===== config.mk =====
export PLATFORM = asap7
export DESIGN_NAME = fifo_uart_tx_drain
export DESIGN_NICKNAME = d
export VERILOG_FILES = /design/src/rtl/fifo_uart_tx_drain_pkg.sv /design/src/rtl/fifo_uart_tx_drain_baud_tick_gen.sv /design/src/rtl/fifo_uart_tx_drain.sv
export SDC_FILE = /design/constraint.sdc
export NUM_CORES = 1
export LEC_CHECK = 0
export BUFFER_PORTS_ARGS = -buffer_cell BUFx4_ASAP7_75t_R
export CAP_MARGIN = 40
export CORE_MARGIN = 1.2
export CORE_UTILIZATION = 43
export CORNER = WC
export CTS_CLUSTER_DIAMETER = 5
export CTS_CLUSTER_SIZE = 25
export DETAILED_ROUTE_END_ITERATION = 10
export SLEW_MARGIN = 20
export SYNTH_ARGS = -nofsm -noshare
export SYNTH_HDL_FRONTEND = slang
export SYNTH_HIERARCHICAL = 1
export SYNTH_MINIMUM_KEEP_SIZE = 0
export SYNTH_SLANG_ARGS = --single-unit

===== constraint.sdc =====
# times in ps, capacitances in fF
create_clock -name clk -period 704 [get_ports clk]
set_clock_uncertainty 20 [all_clocks]
set_input_delay 105.6 -clock clk [delete_from_list [all_inputs] [get_ports clk]]
set_output_delay 105.6 -clock clk [all_outputs]
set_load 2 [all_outputs]

===== src/rtl/fifo_uart_tx_drain_pkg.sv =====
// fifo_uart_pkg: FSM encoding and default sizing shared by the FIFO UART drain.
package fifo_uart_pkg;
  localparam int DEF_DATA_W = 8;
  localparam int DEF_CLKS_PER_BIT = 16;
  typedef enum logic [2:0] {
    IDLE   = 3'd0,
    FETCH  = 3'd1,
    LOAD   = 3'd2,
    START  = 3'd3,
    DATA   = 3'd4,
    PARITY = 3'd5,
    STOP   = 3'd6
  } state_e;
endpackage


===== src/rtl/fifo_uart_tx_drain_baud_tick_gen.sv =====
// baud_tick_gen: bit-period counter with clear; tick_o pulses for one cycle at CLKS_PER_BIT-1.
module baud_tick_gen #(
  parameter int CLKS_PER_BIT = 16,
  parameter int CNT_W = 16
) (
  input  logic clk,
  input  logic rst,
  input  logic clr_i,
  output logic tick_o
);
  logic [CNT_W-1:0] cnt_q, cnt_d;
  assign tick_o = cnt_q == CNT_W'(CLKS_PER_BIT - 1);
  always_comb cnt_d = (clr_i || tick_o) ? '0 : cnt_q + CNT_W'(1);
  always_ff @(posedge clk or posedge rst) begin
    if (rst) cnt_q <= '0;
    else cnt_q <= cnt_d;
  end
endmodule


===== src/rtl/fifo_uart_tx_drain.sv =====
// fifo_uart_tx_drain: pops bytes from a sync FIFO and sends them as 8N1 UART frames.
// Define FIFO_UART_TX_PARITY_EN to insert an even-parity bit between data and stop.
module fifo_uart_tx_drain
  import fifo_uart_pkg::*;
#(
  parameter int DATA_W = DEF_DATA_W,
  parameter int CLKS_PER_BIT = DEF_CLKS_PER_BIT,
  parameter int CNT_W = 16
) (
  input  logic              clk,
  input  logic              rst,
  input  logic [DATA_W-1:0] fifo_dout,
  input  logic              fifo_empty,
  output logic              fifo_re,
  output logic              tx,
  output logic              busy
);
  localparam int BIT_W = $clog2(DATA_W + 1);
  state_e state_q, state_d;
  logic [DATA_W-1:0] shift_q, shift_d;
  logic [BIT_W-1:0] bit_q, bit_d;
  logic tx_q, tx_d, re_q, re_d, busy_q, busy_d;
  logic tick, last_tx;
`ifdef FIFO_UART_TX_PARITY_EN
  localparam state_e AFTER_DATA = PARITY;
  logic par_q, par_d;
  assign last_tx = par_q;
  always_comb par_d = state_q == LOAD ? ^fifo_dout : par_q;
  always_ff @(posedge clk or posedge rst) begin
    if (rst) par_q <= 1'b0;
    else par_q <= par_d;
  end
`else
  localparam state_e AFTER_DATA = STOP;
  assign last_tx = 1'b1;
`endif
  // Period counter is held clear until the start bit so START spans exactly one bit.
  baud_tick_gen #(.CLKS_PER_BIT(CLKS_PER_BIT), .CNT_W(CNT_W)) u_tick (
    .clk(clk),
    .rst(rst),
    .clr_i(state_q inside {IDLE, FETCH, LOAD}),
    .tick_o(tick)
  );
  always_comb begin
    state_d = state_q;
    shift_d = shift_q;
    bit_d = bit_q;
    tx_d = tx_q;
    re_d = 1'b0;
    busy_d = busy_q;
    case (state_q)
      IDLE: if (!fifo_empty) begin
        re_d = 1'b1;
        busy_d = 1'b1;
        state_d = FETCH;
      end
      FETCH: state_d = LOAD;
      LOAD: begin
        shift_d = fifo_dout;
        tx_d = 1'b0;
        bit_d = '0;
        state_d = START;
      end
      START: if (tick) begin
        tx_d = shift_q[0];
        state_d = DATA;
      end
      DATA: if (tick) begin
        shift_d = shift_q >> 1;
        bit_d = bit_q + BIT_W'(1);
        tx_d = bit_q == BIT_W'(DATA_W - 1) ? last_tx : shift_q[1];
        state_d = bit_q == BIT_W'(DATA_W - 1) ? AFTER_DATA : DATA;
      end
`ifdef FIFO_UART_TX_PARITY_EN
      PARITY: if (tick) begin
        tx_d = 1'b1;
        state_d = STOP;
      end
`endif
      STOP: if (tick) begin
        re_d = !fifo_empty;
        busy_d = !fifo_empty;
        state_d = fifo_empty ? IDLE : FETCH;
      end
      default: state_d = IDLE;
    endcase
  end
  always_ff @(posedge clk or posedge rst) begin
    if (rst) begin
      state_q <= IDLE;
      shift_q <= '0;
      bit_q <= '0;
      tx_q <= 1'b1;
      re_q <= 1'b0;
      busy_q <= 1'b0;
    end else begin
      state_q <= state_d;
      shift_q <= shift_d;
      bit_q <= bit_d;
      tx_q <= tx_d;
      re_q <= re_d;
      busy_q <= busy_d;
    end
  end
  assign fifo_re = re_q;
  assign tx = tx_q;
  assign busy = busy_q;
endmodule


==> reports/results.tsv, run 1 <==
metric	value	unit
Lkg Pwr	317.2	nW
ys async rst share	100.0	%
share of the synthesized area in the top cell type	43.29	%
Die Span Y	10.72	um
fin crit period	618.8	ps
wl on M2	193	um
CTS Buffer Depth	2	
Slew Limit Fails	0	
core area	66.92	um2
Routed WL per cell	1.578	um
Port Buffers	13	
worst rel slew slack	34.86	%
syn avg cell area	0.1411	um2
RSZ-0062 raised after global routing	false	
Synth Instances	211	
Cell Rows	30	
r2r endpoint	shift_q[4]	
layout cell share with drive strength beyond 1	23.79	%
CP Launch Type	flip-flop	
Final Hold Fails	0	
first-pass GRT wire length	824	um
most common cell in the synthesized netlist	DFFASRHQNx1	
# setup viols final	0	
reg2reg path depth	7	
cell chain of the critical path	OR4x2, OR4x1, NOR2x1, INVx3, OR3x1, AOI21x1, OA21x2	
Seq/Total Area, Yosys	43.29	%
Highest Clock Rate	1616	MHz
Synth area leader	DFFASRHQNx1	
hold-fix buffer count after cts	0	
WL M4	29	um
Worst Hold Class	input port to asynchronous set/reset pin	
DP Wirelength	351.4	um
I/O pin count	14	
Worst Setup End Kind	flip-flop	
Pre-antenna DRT Iters	4	
H-Tree Depth	2	
pin count of the biggest net entering global routing	21	
vias per cell	6.669	
routability congestion estimate	0.5408	
Post-Route WL	486	um
DR vias	2054	
power per cell area	4267	nW/um2
synthesized area	29.77	um2
critical path type	flip-flop to flip-flop	
Area growth syn-to-layout	12.69	%
period utilization	87.90	%
Worst EP required	731	ps
number of CTS-inserted buffers	5	
CTS root buf	BUFx2	
crit path DAT	646	ps
CP max stage delay	128	ps
CP bufs+invs	1	
Fin Hold WS	40.40	ps
M3 routed WL	249	um
crit-path max FO	10	
pin slew with the least headroom to its limit	208.5	ps
Clock Latency Late Sink	77	ps
Diodes inserted	0	
number of global-route vias before repair	1863	
clk slew on worst S/H paths	50	ps
Initial DRC Count	70	
Final #Nets	258	
Yosys reg bits	34	
Synth cell types	39	
Post-CTS Setup Bufs	0	
CTS tree	done	
prevailing post-synth register cell	DFFASRHQNx1	
top post-synthesis cells by area	DFFASRHQNx1 (43%), AO21x1 (5.0%), AO221x1 (4.4%)	
flop-to-flop setup slack	85	ps
Post-Route Utilization	50.13	%
Critical R2R Launch	u_tick/cnt_q[0]	
GRT Resource Usage Total	5.541	%
Crit-path slowest cell	DFFASRHQNx1	
status	completed	
max-cap violation count	0	
# DRC	0	
top cells by count, synth	DFFASRHQNx1 (34), INVx1 (24), AO21x1 (17)	
Final TNS setup	0	ps
full die area	114.9	um2
post_cts resized	0	
worst vdd ir	1.026	mV
die width	10.72	um
antenna-violating nets left	0	
Yosys warning count	33	
delay-heaviest family, CP	simple AND/OR/NAND/NOR gates	
Sink Count	34	
GRT overflow	0	
starting density of the core	44.49	%
-- worst max path at each step --
| stage | slack [ps] | from | depth (start not counted) | to |
|---|---|---|---|---|
| floorplan | 146 | u_tick/cnt_q[0] | 8 | shift_q[0] |
| global placement | 105 | u_tick/cnt_q[0] | 7 | shift_q[5] |
| detailed placement | 98 | u_tick/cnt_q[0] | 7 | shift_q[4] |
| CTS | 85 | u_tick/cnt_q[0] | 7 | shift_q[4] |
| global route | 63 | u_tick/cnt_q[0] | 7 | shift_q[4] |
| finish | 85 | u_tick/cnt_q[0] | 7 | shift_q[4] |
-- kinds of logic (layout without fill, tap and decap cells) --
family                    after synthesis  count (layout)  share of synthesized area [%]
DFF                                    34              34                          43.29
AOI/OAI and AO/OA                      55              55                          21.65
other                                   2              34                         0.2938
and+or+nand+nor                        75              75                          24.09
buffers and inverters                  43              48                          9.598
xor gates and xnor gates                2               2                          1.077
-- state kept, by name (all words and copies together) (netlist names) --
signal	flops
u_tick/cnt_q	16
bit_q	4
shift_q	8
busy	1
fifo_re	1
tx	1
state_q	3
-- worst reg2reg max path: stages (launching register included) --
cell	delay, ps
DFFASRHQNx1	128
OR4x2	85
OR4x1	69
NOR2x1	56
INVx3	37
OR3x1	87
AOI21x1	58
OA21x2	49
-- cell type report --
class | instances | area (um2)
clock buffer | 8 | 0.8165
fill | 360 | 33.37
inverter | 27 | 1.341
multi-input combinational | 132 | 13.94
sequential | 34 | 12.89
tap | 60 | 1.750
tie | 34 | 1.487
timing repair buffer | 13 | 1.327
-- per-stage QoR --
| stage | instance area, um2 | total power [mW] | cells | worst slack [ps] |
|---|---|---|---|---|
| global route | 33.55 | 0.1497 | 308 | 63.39 |
| floorplan | 31.17 | 0.1106 | 243 | 146.0 |
| detailed placement | 32.72 | 0.1148 | 300 | 97.74 |
| global placement | 32.72 | 0.1149 | 300 | 105.5 |
| finish | 33.55 | 0.1431 | 308 | 85.18 |
| CTS | 33.53 | 0.1440 | 308 | 85.13 |
-- report_power, final --
part | switching (mW) | leakage (nW) | internal, mW | total (mW)
Combinational | 0.0261 | 230 | 0.0270 | 0.0534
Sequential | 0.00968 | 74.2 | 0.0505 | 0.0603
Clock | 0.0144 | 13.2 | 0.0151 | 0.0295
Total | 0.0502 | 317 | 0.0926 | 0.143
-- layer usage --
metal / up-vias / GRT usage [%] / part of all wire (%)
M1: 783 / - / -
M2: 1161 / 12.48 / 40
M3: 89 / 11.18 / 51
M4: 19 / 1.865 / 6.0
M5: 2 / 1.451 / 2.7
M6: 0 / 0 / 0
M7: - / 0 / 0
-- layout by cell type, fill, tap and decap left out --
master / n
DFFASRHQNx1: 34
TIEHIx1: 34
INVx1: 23
AO21x1: 17
OR3x1: 14
BUFx4: 13
NAND2x1: 12
OA21x2: 12
AND3x1: 12
AO221x1: 9
AND4x1: 9
AND2x2: 6
BUFx2: 6
NOR2x1: 5
OAI21x1: 4
AOI21x1: 3
OR4x1: 3
OR4x2: 3
INVx2: 2
AO32x1: 2
NOR3x1: 2
AO22x1: 2
OR5x1: 2
AO31x2: 2
AND3x2: 2
OA211x2: 2
INVx8: 1
INVx3: 1
AO211x2: 1
AOI211x1: 1
AND5x1: 1
BUFx8: 1
BUFx10: 1
OR3x2: 1
OR2x2: 1
XNOR2x2: 1
OR5x2: 1
OR2x4: 1
XOR2x2: 1
Note: power is estimated with default switching activity, not from simulation.
==> inputs of run 2 (changes only) <==
--- a/config.mk
+++ b/config.mk
@@ -11,8 +11,8 @@
 export CORE_UTILIZATION = 43
 export CORNER = WC
 export CTS_CLUSTER_DIAMETER = 5
-export CTS_CLUSTER_SIZE = 25
 export DETAILED_ROUTE_END_ITERATION = 10
+export MAX_ROUTING_LAYER = M5
 export SLEW_MARGIN = 20
 export SYNTH_ARGS = -nofsm -noshare
 export SYNTH_HDL_FRONTEND = slang
==> run 2 against run 1 <==
Compared with the run above: sequential cell count stayed put; largest power group unchanged; cell count stayed put; sequential share of layout area hardly changed; global-route usage is 1.9 points higher; non-clock buffer count stayed put; clock power is 4% higher.
==> reports/results.tsv, run 2 (synthesized netlist as in run 1, its figures left out) <==
metric	value	unit	change
hold-fix buffer count after cts	0		unchanged
CTS tree	done		unchanged
DR vias	2019		was 2,054
Die Span Y	10.72	um	unchanged
most frequent cells in the layout	DFFASRHQNx1 (34), TIEHIx1 (34), INVx1 (23)		unchanged
Port Buffers	13		unchanged
critical path type	flip-flop to flip-flop		unchanged
worst rel slew slack	34.88	%	was 34.86%
Cell Rows	30		unchanged
CTS Buffer Depth	2		unchanged
fin crit period	616.9	ps	was 618.8 ps
wl on M2	198	um	was 193 um
Reg with most FFs	u_tick/cnt_q		unchanged
flop-to-flop setup slack	87	ps	was 85 ps
Clock Latency Late Sink	81	ps	was 77 ps
Total Power	0.1443	mW	was 0.1431 mW
pin count of the biggest net entering global routing	21		unchanged
GRT overflow	0		unchanged
Diodes inserted	0		unchanged
crit-path max FO	10		unchanged
Final TNS setup	0	ps	unchanged
Final Hold Fails	0		unchanged
Top Registers	u_tick/cnt_q x16, shift_q x8, bit_q x4		unchanged
Initial DRC Count	57		was 70
number of CTS-inserted buffers	5		unchanged
Post-CTS Setup Bufs	0		unchanged
delay-heaviest family, CP	simple AND/OR/NAND/NOR gates		unchanged
I/O pin count	14		unchanged
Routed WL per cell	1.607	um	was 1.578 um
CP bufs+invs	1		unchanged
RSZ-0062 raised after global routing	false		unchanged
DP Wirelength	360.3	um	was 351.4 um
cell chain of the critical path	OR4x2, OR4x1, NOR2x1, INVx3, OR3x1, AOI21x1, OA21x2		unchanged
Worst Setup End Kind	flip-flop		unchanged
Worst EP required	735	ps	was 731 ps
Sink Count	34		unchanged
CTS root buf	BUFx2		unchanged
Pre-antenna DRT Iters	4		unchanged
max-cap violation count	0		unchanged
Post-Route Utilization	50.15	%	was 50.13%
Area growth syn-to-layout	12.73	%	was 12.69%
core area	66.92	um2	unchanged
starting density of the core	44.49	%	unchanged
crit path DAT	648	ps	was 646 ps
die width	10.72	um	unchanged
placed cell count	300		unchanged
H-Tree Depth	2		unchanged
CP Launch Type	flip-flop		unchanged
vias per cell	6.555		was 6.669
Crit-path slowest cell	DFFASRHQNx1		unchanged
Lkg Pwr	317.6	nW	was 317.2 nW
clk slew on worst S/H paths	57	ps	was 50 ps
Slew Limit Fails	0		unchanged
# setup viols final	0		unchanged
Post-Route WL	495	um	was 486 um
full die area	114.9	um2	unchanged
Largest register FFs	16		unchanged
Final #Nets	258		unchanged
Worst Hold Class	input port to asynchronous set/reset pin		unchanged
fillers	390		was 360
power per cell area	4298	nW/um2	was 4267 nW/um2
M3 routed WL	252	um	was 249 um
period utilization	87.62	%	was 87.90%
CP max stage delay	128	ps	about the same
post_cts resized	0		unchanged
first-pass GRT wire length	836	um	was 824 um
Final Non-Filler Cells	308		unchanged
status	completed		unchanged
antenna-violating nets left	0		unchanged
worst vdd ir	1.150	mV	was 1.026 mV
number of global-route vias before repair	1846		was 1,863
# DRC	0		unchanged
Highest Clock Rate	1621	MHz	was 1616 MHz
pin slew with the least headroom to its limit	208.4	ps	was 208.5 ps
layout cell share with drive strength beyond 1	23.79	%	unchanged
WL M4	28	um	was 29 um
GRT Resource Usage Total	7.410	%	was 5.541%
routability congestion estimate	0.5977		was 0.5408
[run 2: changes by cell type in the layout (fill, tap and decap cells not counted)]
cell | previous run | this run
INVx4 | 0 | 1
BUFx2 | 6 | 5
[run 2: metrics by stage]
step / setup WS [ps] / hold WS (ps) / area [um2]
after detailed placement: 97.35 / 81.26 / 32.72
after global placement: 105.3 / 81.28 / 32.72
after CTS: 87.64 / 45.16 / 33.55
final: 87.13 / 33.70 / 33.56
after floorplan: 146.0 / 79.53 / 31.17
after global routing: 62.52 / 33.74 / 33.56
[run 2: per-layer routing]
layer / up-vias / track usage, % / share of wire [%]
M3: 81 / 11.49 / 51
M2: 1133 / 12.69 / 40
M6: 0 / - / 0
M4: 22 / 1.901 / 5.7
M5: 0 / 1.600 / 3.0
M1: 783 / - / -
M7: - / - / 0
[run 2: worst register-to-register path, stage by stage, from the launching register on]
cell and delay, ps:
DFFASRHQNx1 128, OR4x2 86, OR4x1 69, NOR2x1 55, INVx3 37, OR3x1 87, AOI21x1 59, OA21x2 50
[run 2: worst paths after layout]
kind,from,cells after the start,end
max in group asynchronous,rst,2,u_tick/cnt_q[1]
worst min register to register,busy,2,busy
worst max-delay path,u_tick/cnt_q[0],7,shift_q[4]
worst min-delay path,rst,2,bit_q[2]
worst max register to register,u_tick/cnt_q[0],7,shift_q[4]
min in group clk,fifo_dout[7],3,shift_q[7]
[run 2: where the power goes]
group | leakage (nW) | switching, mW | internal [mW] | total [mW]
Combinational | 230 | 0.0262 | 0.0270 | 0.0534
Sequential | 74.2 | 0.00964 | 0.0505 | 0.0602
Clock | 13.7 | 0.0160 | 0.0146 | 0.0306
Total | 318 | 0.0518 | 0.0922 | 0.144
[run 2: layout make-up]
cell class | instances | area (um2) | area share, %
clock buffers | 7 | 0.7436 | 2.215
clock inverters | 1 | 0.08748 | 0.2606
inverters | 27 | 1.341 | 3.997
multi-input cells | 132 | 13.94 | 41.53
flip-flops and latches | 34 | 12.89 | 38.40
well taps | 60 | 1.750 | 5.213
tie cells | 34 | 1.487 | 4.431
repair buffers | 13 | 1.327 | 3.953
